### src/rtl/qei_decoder.sv
// qei_decoder: quadrature encoder front end.
// Raw A/B/Z pins are synchronized, glitch filtered and decoded (x4) into a
// wrapping position counter. The counter is latched on each index rising edge,
// and illegal transitions are counted into a saturating error counter.
module qei_decoder #(
  parameter int FILTER_LEN = 4,
  parameter int CNT_WIDTH  = 32
) (
  input  logic                 clk,
  input  logic                 reset_n,
  input  logic [2:0]           encabz,
  input  logic                 clr,
  output logic [CNT_WIDTH-1:0] pos,
  output logic [CNT_WIDTH-1:0] index_pos,
  output logic                 index_valid,
  output logic                 count_strb,
  output logic                 dir,
  output logic [7:0]           err_count
);

  localparam logic [7:0] FLT_LAST = 8'(FILTER_LEN - 1);
  localparam logic [8:0] ARM_LAST = 9'(FILTER_LEN + 1);

  // Channel order in every 3-bit vector: [2]=A, [1]=B, [0]=Z.
  logic [2:0] s1, s2, filt;
  logic [7:0] flt_cnt [3];

  logic [8:0] arm_cnt;
  logic       armed;

  logic [1:0] prev_ab;
  logic       prev_z;

  logic [1:0]           ph_cur, ph_prev, ph_delta;
  logic                 step_fwd, step_rev, step_bad, z_rise;
  logic [CNT_WIDTH-1:0] pos_next;

  // Two-flop synchronizer for the asynchronous pins.
  always_ff @(posedge clk or negedge reset_n) begin
    if (!reset_n) begin
      s1 <= '0;
      s2 <= '0;
    end else begin
      s1 <= encabz;
      s2 <= s1;
    end
  end

  // Per-channel glitch filter: s2 must differ from filt for FILTER_LEN
  // consecutive cycles before filt follows it.
  always_ff @(posedge clk or negedge reset_n) begin
    if (!reset_n) begin
      filt <= '0;
      for (int i = 0; i < 3; i++) flt_cnt[i] <= '0;
    end else begin
      for (int i = 0; i < 3; i++) begin
        if (s2[i] == filt[i]) begin
          flt_cnt[i] <= '0;
        end else if (flt_cnt[i] == FLT_LAST) begin
          filt[i]    <= s2[i];
          flt_cnt[i] <= '0;
        end else begin
          flt_cnt[i] <= flt_cnt[i] + 8'd1;
        end
      end
    end
  end

  // Arm timer: decoding starts once the filters have had time to settle
  // after reset, so the power-up pin state is never seen as motion.
  always_ff @(posedge clk or negedge reset_n) begin
    if (!reset_n) begin
      arm_cnt <= '0;
      armed   <= 1'b0;
    end else if (!armed) begin
      arm_cnt <= arm_cnt + 9'd1;
      if (arm_cnt == ARM_LAST) armed <= 1'b1;
    end
  end

  // Quadrature decode. Mapping AB to a phase (00,10,11,01 -> 0,1,2,3) turns
  // forward/reverse/illegal into a phase difference of 1/3/2.
  always_comb begin
    ph_cur   = {filt[1], filt[2] ^ filt[1]};
    ph_prev  = {prev_ab[0], prev_ab[1] ^ prev_ab[0]};
    ph_delta = ph_cur - ph_prev;
    step_fwd = armed && (ph_delta == 2'd1);
    step_rev = armed && (ph_delta == 2'd3);
    step_bad = armed && (ph_delta == 2'd2);
    z_rise   = armed && filt[0] && !prev_z;
    pos_next = pos;
    if (step_fwd) pos_next = pos + 1'b1;
    if (step_rev) pos_next = pos - 1'b1;
    if (clr)      pos_next = '0;
  end

  // Position, direction, index latch and error counter registers.
  always_ff @(posedge clk or negedge reset_n) begin
    if (!reset_n) begin
      prev_ab     <= '0;
      prev_z      <= 1'b0;
      pos         <= '0;
      index_pos   <= '0;
      index_valid <= 1'b0;
      count_strb  <= 1'b0;
      dir         <= 1'b0;
      err_count   <= '0;
    end else begin
      prev_ab     <= filt[2:1];
      prev_z      <= filt[0];
      pos         <= pos_next;
      count_strb  <= (step_fwd || step_rev) && !clr;
      index_valid <= z_rise;
      if (z_rise)   index_pos <= pos_next;
      if (step_fwd) dir <= 1'b1;
      if (step_rev) dir <= 1'b0;
      if (step_bad && err_count != 8'hFF) err_count <= err_count + 8'd1;
    end
  end

endmodule

### config.mk
export PLATFORM = ihp-sg13g2
export DESIGN_NAME = qei_decoder
export DESIGN_NICKNAME = d
export VERILOG_FILES = /design/src/rtl/qei_decoder.sv
export SDC_FILE = /design/constraint.sdc
export NUM_CORES = 1
export LEC_CHECK = 0
export ABC_AREA = 1
export ABC_CLOCK_PERIOD_IN_PS = 3600
export BUFFER_PORTS_ARGS = -buffer_cell sg13g2_buf_4
export CORE_MARGIN = 18
export CORE_UTILIZATION = 57
export DETAILED_ROUTE_END_ITERATION = 16
export PLACE_DENSITY = 0.8
export REMOVE_ABC_BUFFERS = 1
export SETUP_SLACK_MARGIN = 0.05
export SLEW_MARGIN = 20
export SYNTH_ARGS = -nofsm -noshare
export SYNTH_HDL_FRONTEND = slang
export SYNTH_SLANG_ARGS = --single-unit
### constraint.sdc
create_clock -name clk -period 3.6 [get_ports clk]
set_clock_uncertainty 0.05 [all_clocks]
set_input_delay 0.54 -clock clk [delete_from_list [all_inputs] [get_ports clk]]
set_output_delay 0.54 -clock clk [all_outputs]
set_load 0.05 [all_outputs]
==> impl_results.rst, run 1 <==
.. list-table::
   :header-rows: 1

   * - Metric
     - Value
   * - Status
     - complete, but fails checks
   * - Violated checks
     - fanout limit
   * - Synth warnings
     - 1
   * - Number of distinct library cells after synthesis
     - 34
   * - Clock slew at the register clock pins of the worst setup and hold paths
     - 0.04 ns
   * - Placeable core region
     - 0.01772 mm^2
   * - Most common cell after layout, fill and taps aside
     - sg13g2_dfrbpq_1
   * - Final instance area
     - 0.01240 mm^2
   * - Share of total power consumed by net switching
     - 0.3315
   * - Die ar.
     - 0.02903 mm^2
   * - Worst slack at placement
     - 0.4385 ns
   * - Num rows
     - 35
   * - I/O pins
     - 81
   * - Initial Util
     - 0.5808
   * - Area Growth Syn to Fin
     - 20.52%
   * - Die extent in x
     - 170.4 um
   * - Proportion of power drawn by the clock network
     - 0.190
   * - Data arrival time of the critical path
     - 3.43 ns
   * - Setup Viol. Count Final
     - 0
   * - Via count
     - 4510
   * - Final-report hold violation count
     - 0
   * - Number of design-rule violations left by the first detailed-router iteration
     - 361
   * - RSZ-0062 raised after global routing
     - false
   * - Critical Path Start Type
     - register
   * - Critical Path Max Stage Delay
     - 0.23 ns
   * - CP Data Required Time
     - 3.86 ns
   * - Max clock buf depth
     - 3
   * - Overflow left after global routing
     - 0
   * - Post-Place Cells
     - 680
   * - Net count of the finished layout
     - 739
   * - Critical-path maximum fanout
     - 7
   * - Non-filler instance count after layout
     - 738
   * - Leakage power total
     - 422.0 nW
   * - Critical Path Sink Type
     - register
   * - Internal Power
     - 3.738 mW
   * - H-tree depth reported by CTS
     - 5
   * - Detailed-routing wirelength on Metal2
     - 9877 um
   * - Crit share post-route
     - 0.8819
   * - Detailed placer's ending HPWL
     - 13450 um
   * - Tap cell instance count
     - 0
   * - Count of antenna-violating nets left after detailed routing
     - 0
   * - Synth Cell Area
     - 0.01029 mm^2
   * - Top FF cell, synth
     - sg13g2_dfrbpq_1
   * - First-pass GRT wire length
     - 28750 um
   * - Number of instances in the synthesized netlist
     - 584
   * - TritonCTS clock tree
     - built
   * - WHS
     - 0.1438 ns
   * - Critical path start-end classification
     - reg2reg
   * - Upper clock frequency limit
     - 315.0 MHz
   * - Post-synthesis area per instance
     - 17.62 um^2
   * - GRT Resource Usage Total
     - 0.08516
   * - Number of violations of the max-capacitance limit
     - 0
   * - Max transition margin
     - 0.8666
   * - Fraction of final layout cells with drive strength greater than 1
     - 0.2060
   * - Type of the worst min-delay path
     - reg2reg
   * - Top library cells by usage in the layout, fill and taps aside
     - sg13g2_dfrbpq_1, sg13g2_buf_4, sg13g2_inv_1, sg13g2_nand2_1, sg13g2_nor2_1
   * - Quantity of I/O buffers inserted on ports
     - 80
   * - Largest cells by area after synthesis
     - sg13g2_dfrbpq_1, sg13g2_mux2_1, sg13g2_nand2_1
   * - Worst-skew pair later-pin latency
     - 0.43 ns
   * - Post-layout total power
     - 5.592 mW
   * - Pin count of the biggest net entering global routing
     - 17
   * - Remaining routing DRC violations
     - 0
   * - Biggest area consumer among synthesized cells
     - sg13g2_dfrbpq_1
   * - Cell at the slowest stage of the critical path
     - sg13g2_dfrbpq_1
   * - Via count of the first global-routing pass
     - 4493
   * - Vias/cell
     - 6.111
   * - Number of storage elements in the synthesis netlist
     - 121
   * - Overall routed net length
     - 17960 um
   * - Pins over their slew limit
     - 0
   * - Cell area power density
     - 450.8 mW/mm^2
   * - Part of the total power dissipated in combinational logic
     - 0.357
   * - Number of max-fanout violations in the final report
     - 1
   * - Number of buffer and inverter instances along the worst setup path
     - 3
   * - DP Area
     - 0.01149 mm^2
   * - Wire length on Metal4
     - 565 um
   * - Resize count post-CTS
     - 0
   * - IR Drop Worst-Case VDD
     - 0.006504 V
   * - Crit path top cell by count
     - sg13g2_nor2_1
   * - Final-layout setup total negative slack
     - 0 ns
   * - Floorplan die height
     - 170.4 um
   * - Share of the yosys chip area belonging to registers
     - 0.5760
   * - Average wire length per cell after detail routing
     - 24.34 um
   * - Root buffer cell
     - sg13g2_buf_4
   * - Final weighted congestion in routability-driven placement
     - 0.4839
   * - Share of the core filled with cells in the final layout
     - 0.7001
   * - Total clock sinks
     - 121
   * - TritonCTS Buffers
     - 49
   * - Tmin final
     - 3.175 ns
   * - Proportion of netlist area held by the largest area contributor
     - 0.5760
   * - Initial antenna violation count
     - 0
   * - Detailed Routing Iterations Pass 1
     - 5
   * - Inserted Diodes
     - 0
   * - Final Worst Setup Slack
     - 0.4250 ns
   * - Reg power frac
     - 0.453
   * - Routed length on Metal3
     - 7520 um
   * - Worst Tran Pin Value
     - 0.3345 ns
   * - P_sw
     - 1.853 mW
   * - Gate family responsible for the most delay along the worst path
     - simple AND/OR/NAND/NOR gates
## sequential cells by signal (all words and copies together) (netlist names)
name,count
dir,1
index_valid,1
err_count,8
prev_ab,2
arm_cnt,9
count_strb,1
filt,3
prev_z,1
flt_cnt,24
pos,32
s2,3
index_pos,32
s1,3
armed,1
## layer usage
layer / up-vias / track usage / share of wire
Metal1: 2351 / - / -
Metal2: 2049 / 0.2258 / 0.55
Metal3: 110 / 0.1253 / 0.42
Metal4: 0 / 0.001419 / 0.031
Metal5: - / 0 / 0
## path summary, 6_finish.rpt
kind	startpoint	endpoint	slack [ns]	cells after the start
max in group asynchronous	reset_n	pos[11]	2.43	4
max reg2reg	pos[7]	index_pos[31]	0.43	27
min	s1[2]	s2[2]	0.14	0
min reg2reg	s1[2]	s2[2]	0.14	0
max	pos[7]	index_pos[31]	0.43	27
min in group asynchronous	reset_n	flt_cnt[20]	0.28	1
## cell usage after synthesis, types with 5 or more instances
cell,n
sg13g2_dfrbpq_1,121
sg13g2_inv_1,69
sg13g2_nand2_1,61
sg13g2_nor2_1,57
sg13g2_a21oi_1,36
sg13g2_nor3_1,34
sg13g2_nand3_1,29
sg13g2_o21ai_1,29
sg13g2_mux2_1,26
sg13g2_xnor2_1,23
sg13g2_nor2b_1,11
sg13g2_nand4_1,9
sg13g2_nor4_1,8
sg13g2_buf_1,7
sg13g2_buf_4,7
sg13g2_xor2_1,7
sg13g2_a221oi_1,6
sg13g2_nor2_2,6
sg13g2_nor3_2,6
sg13g2_and2_1,5
## timing repair
item	4_1_cts	5_1_grt
setup endpoints to repair	0	8
setup buffers	0	2
hold buffers	0	0
## power groups by stage
stage | Combinational, mW | Sequential [mW] | Clock [mW]
finish | 2.00 | 2.53 | 1.06
detailed placement | 1.99 | 2.55 | 0
global route | 2.17 | 2.57 | 1.14
global placement | 1.92 | 2.54 | 0
CTS | 2.00 | 2.53 | 1.07
floorplan | 0.965 | 2.91 | 0
## area by class of cell
type | count | area (um^2)
Clock inverter | 7 | 38.10
Inverter | 71 | 390.1
Sequential cell | 121 | 5928
Fill cell | 795 | 5314
Multi-Input combinational cell | 375 | 3774
Clock buffer | 49 | 856.4
Timing Repair Buffer | 115 | 1417
## cells by family (layout without fill, tap and decap cells)
family | Yosys count | after routing | share of synthesized area
DFF | 121 | 121 | 0.5760
and+or+nand+nor | 241 | 241 | 0.2038
muxes | 27 | 27 | 0.04778
AOI/OAI and AO/OA | 77 | 77 | 0.07280
buffers and inverters | 88 | 242 | 0.05730
xor gates and xnor gates | 30 | 30 | 0.04231
No activity file was read; power rests on OpenSTA's default activity.
==> run 2: changes to the inputs <==
--- a/config.mk
+++ b/config.mk
@@ -9,9 +9,9 @@
 export ABC_CLOCK_PERIOD_IN_PS = 3600
 export BUFFER_PORTS_ARGS = -buffer_cell sg13g2_buf_4
 export CORE_MARGIN = 18
-export CORE_UTILIZATION = 57
+export CORE_UTILIZATION = 25
 export DETAILED_ROUTE_END_ITERATION = 16
-export PLACE_DENSITY = 0.8
+export PLACE_DENSITY = 0.39
 export REMOVE_ABC_BUFFERS = 1
 export SETUP_SLACK_MARGIN = 0.05
 export SLEW_MARGIN = 20
==> run 2 against run 1 <==
The run still ends with fanout limit unresolved. Fmax rose by 0.48%. Design area rose by 5.7%. Largest power group unchanged. Sequential share of layout area fell by 2.6 points.
==> impl_results.rst, run 2 (synthesis results as in run 1) <==
.. list-table::
   :header-rows: 1

   * - Metric
     - Value
   * - Critical-path maximum fanout
     - 6
   * - Number of buffer and inverter instances along the worst setup path
     - 0
   * - DP Area
     - 0.01149 mm^2
   * - Metal3 capacity usage during global routing
     - 0.08301
   * - Critical Path Sink Type
     - register
   * - Cell-by-cell trace of the critical path
     - xor2_1 > nand2_2 > nand2_2 > nand3_1 > nor3_2 > nand4_1 > nor3_2 > nand4_1 > nor2_1 > nand3_1 > nor3_1 > nand3_1 > nor3_1 > nand3_1 > nor2_2 > nand2_1 > nor2_2 > nand3_1 > nand2_1 > nand2_1 > nand3_1 > o21ai_1
   * - Final weighted congestion in routability-driven placement
     - 0.5025
   * - CP Data Required Time
     - 3.79 ns
   * - Worst slack at placement
     - 0.3534 ns
   * - Critical Path Max Stage Delay
     - 0.25 ns
   * - RSZ-0062 raised after global routing
     - false
   * - Floorplan die height
     - 238.9 um
   * - Cell at the slowest stage of the critical path
     - sg13g2_dfrbpq_1
   * - Initial Util
     - 0.2536
   * - Average wire length per cell after detail routing
     - 26.15 um
   * - Metal4 GRT Util
     - 0
   * - Max transition margin
     - 0.8647
   * - Detailed Routing Iterations Pass 1
     - 4
   * - Total clock sinks
     - 121
   * - Crit share post-route
     - 0.8777
   * - Internal reg-to-reg setup slack
     - 0.44 ns
   * - Largest registers ranked by flip-flop count
     - index_pos: 32 flops, pos: 32 flops, flt_cnt: 24 flops
   * - Final instance area
     - 0.01311 mm^2
   * - Initial antenna violation count
     - 0
   * - Root buffer cell
     - sg13g2_buf_8
   * - Vias/cell
     - 5.878
   * - Gate family responsible for the most delay along the worst path
     - simple AND/OR/NAND/NOR gates
   * - Top library cells by usage in the layout, fill and taps aside
     - sg13g2_dfrbpq_1, sg13g2_buf_4, sg13g2_inv_1, sg13g2_nand2_1, sg13g2_nor2_1
   * - Tap cell instance count
     - 0
   * - Global route hottest layer
     - Metal2
   * - Most common cell after layout, fill and taps aside
     - sg13g2_dfrbpq_1
   * - Via count
     - 4373
   * - Quantity of I/O buffers inserted on ports
     - 80
   * - Fraction of final layout cells with drive strength greater than 1
     - 0.2083
   * - Detailed placer's ending HPWL
     - 14670 um
   * - First-pass GRT wire length
     - 30940 um
   * - Worst Tran Pin Value
     - 0.3393 ns
   * - Final-layout setup total negative slack
     - 0 ns
   * - Pins over their slew limit
     - 0
   * - Worst-skew pair later-pin latency
     - 0.37 ns
   * - IR Drop Worst-Case VDD
     - 0.008558 V
   * - Net count of the finished layout
     - 745
   * - Critical Path Start Type
     - register
   * - Cell area power density
     - 486.7 mW/mm^2
   * - Crit path top cell by count
     - sg13g2_nand3_1
   * - Die ar.
     - 0.05707 mm^2
   * - Pin count of the biggest net entering global routing
     - 17
   * - Leakage power total
     - 1810 nW
   * - Critical path start-end classification
     - reg2reg
   * - Tmin final
     - 3.160 ns
   * - Upper clock frequency limit
     - 316.5 MHz
   * - Violated checks
     - fanout limit
   * - GR Metal2 Demand/Resource
     - 0.1057
   * - Die extent in x
     - 238.9 um
   * - Number of design-rule violations left by the first detailed-router iteration
     - 134
   * - Clock slew at the register clock pins of the worst setup and hold paths
     - 0.02 ns
   * - Num rows
     - 53
   * - H-tree depth reported by CTS
     - 5
   * - Final Worst Setup Slack
     - 0.4403 ns
   * - Inserted Diodes
     - 0
   * - I/O pins
     - 81
   * - Overall routed net length
     - 19460 um
   * - Number of hold buffers added after cts
     - 0
   * - Status
     - complete, but fails checks
   * - Placeable core region
     - 0.04058 mm^2
   * - Final-report hold violation count
     - 0
   * - TritonCTS Buffers
     - 49
   * - Data arrival time of the critical path
     - 3.35 ns
   * - TritonCTS clock tree
     - built
   * - Setup Viol. Count Final
     - 0
   * - Count of antenna-violating nets left after detailed routing
     - 0
   * - Remaining routing DRC violations
     - 0
   * - Number of max-fanout violations in the final report
     - 1
   * - Overflow left after global routing
     - 0
   * - GRT Resource Usage Total
     - 0.04664
   * - Max clock buf depth
     - 3
   * - Number of violations of the max-capacitance limit
     - 0
   * - Via count of the first global-routing pass
     - 4798
   * - Type of the worst min-delay path
     - reg2reg
   * - Post-layout total power
     - 6.381 mW
   * - Area Growth Syn to Fin
     - 27.40%
==> run 2: power breakdown <==
| group | switching [mW] | internal (mW) |
|---|---|---|
| clock network | 0.515 | 1.32 |
| logic | 1.26 | 0.749 |
| registers | 0.198 | 2.34 |
| total | 1.97 | 4.41 |
==> run 2: worst register-to-register path, stage by stage, from the launching register on <==
cell	delay [ns]
sg13g2_dfrbpq_1	0.25
sg13g2_xor2_1	0.16
sg13g2_nand2_2	0.06
sg13g2_nand2_2	0.05
sg13g2_nand3_1	0.13
sg13g2_nor3_2	0.15
sg13g2_nand4_1	0.25
sg13g2_nor3_2	0.15
sg13g2_nand4_1	0.19
sg13g2_nor2_1	0.12
sg13g2_nand3_1	0.12
sg13g2_nor3_1	0.15
sg13g2_nand3_1	0.14
sg13g2_nor3_1	0.18
sg13g2_nand3_1	0.24
sg13g2_nor2_2	0.13
sg13g2_nand2_1	0.11
sg13g2_nor2_2	0.12
sg13g2_nand3_1	0.10
sg13g2_nand2_1	0.05
sg13g2_nand2_1	0.06
sg13g2_nand3_1	0.05
sg13g2_o21ai_1	0.05
==> run 2: path summary, 6_finish.rpt <==
path / startpoint / to / cells after the start
max: filt[1] / index_pos[27] / 22
min: s1[2] / s2[2] / 0
max reg2reg: filt[1] / index_pos[27] / 22
min reg2reg: s1[2] / s2[2] / 0
max in group asynchronous: reset_n / index_pos[6] / 4
min in group asynchronous: reset_n / flt_cnt[19] / 1
==> run 2: layer usage <==
layer | wire (um) | vias to the layer above
Metal5 | 0 | -
Metal4 | 168 | 0
Metal3 | 9496 | 29
Metal2 | 9794 | 1985
Metal1 | - | 2359
==> run 2: stage by stage <==
step           hold WS [ns]  std cells    util
2_1_floorplan        0.1336        567       -
3_3_place_gp         0.1364        679  0.2831
3_5_place_dp         0.1342        679  0.2831
4_1_cts              0.1404        735  0.3211
5_1_grt              0.1439        744  0.3231
6_report             0.1402        744  0.3231
==> run 2: area by class of cell <==
cell class,instances,area (um^2)
multi-input combinational,375,3788
timing repair buffer,121,1461
sequential,121,5929
fill,2616,27470
inverter,71,390.1
clock buffer,49,1504
clock inverter,7,38.10
==> run 2: timing repair <==
action | in CTS | in global routing
setup buffers | 0 | 9
gates resized for setup | 0 | 3
endpoints found under the hold margin | 0 | 0
setup endpoints to repair | 0 | 11
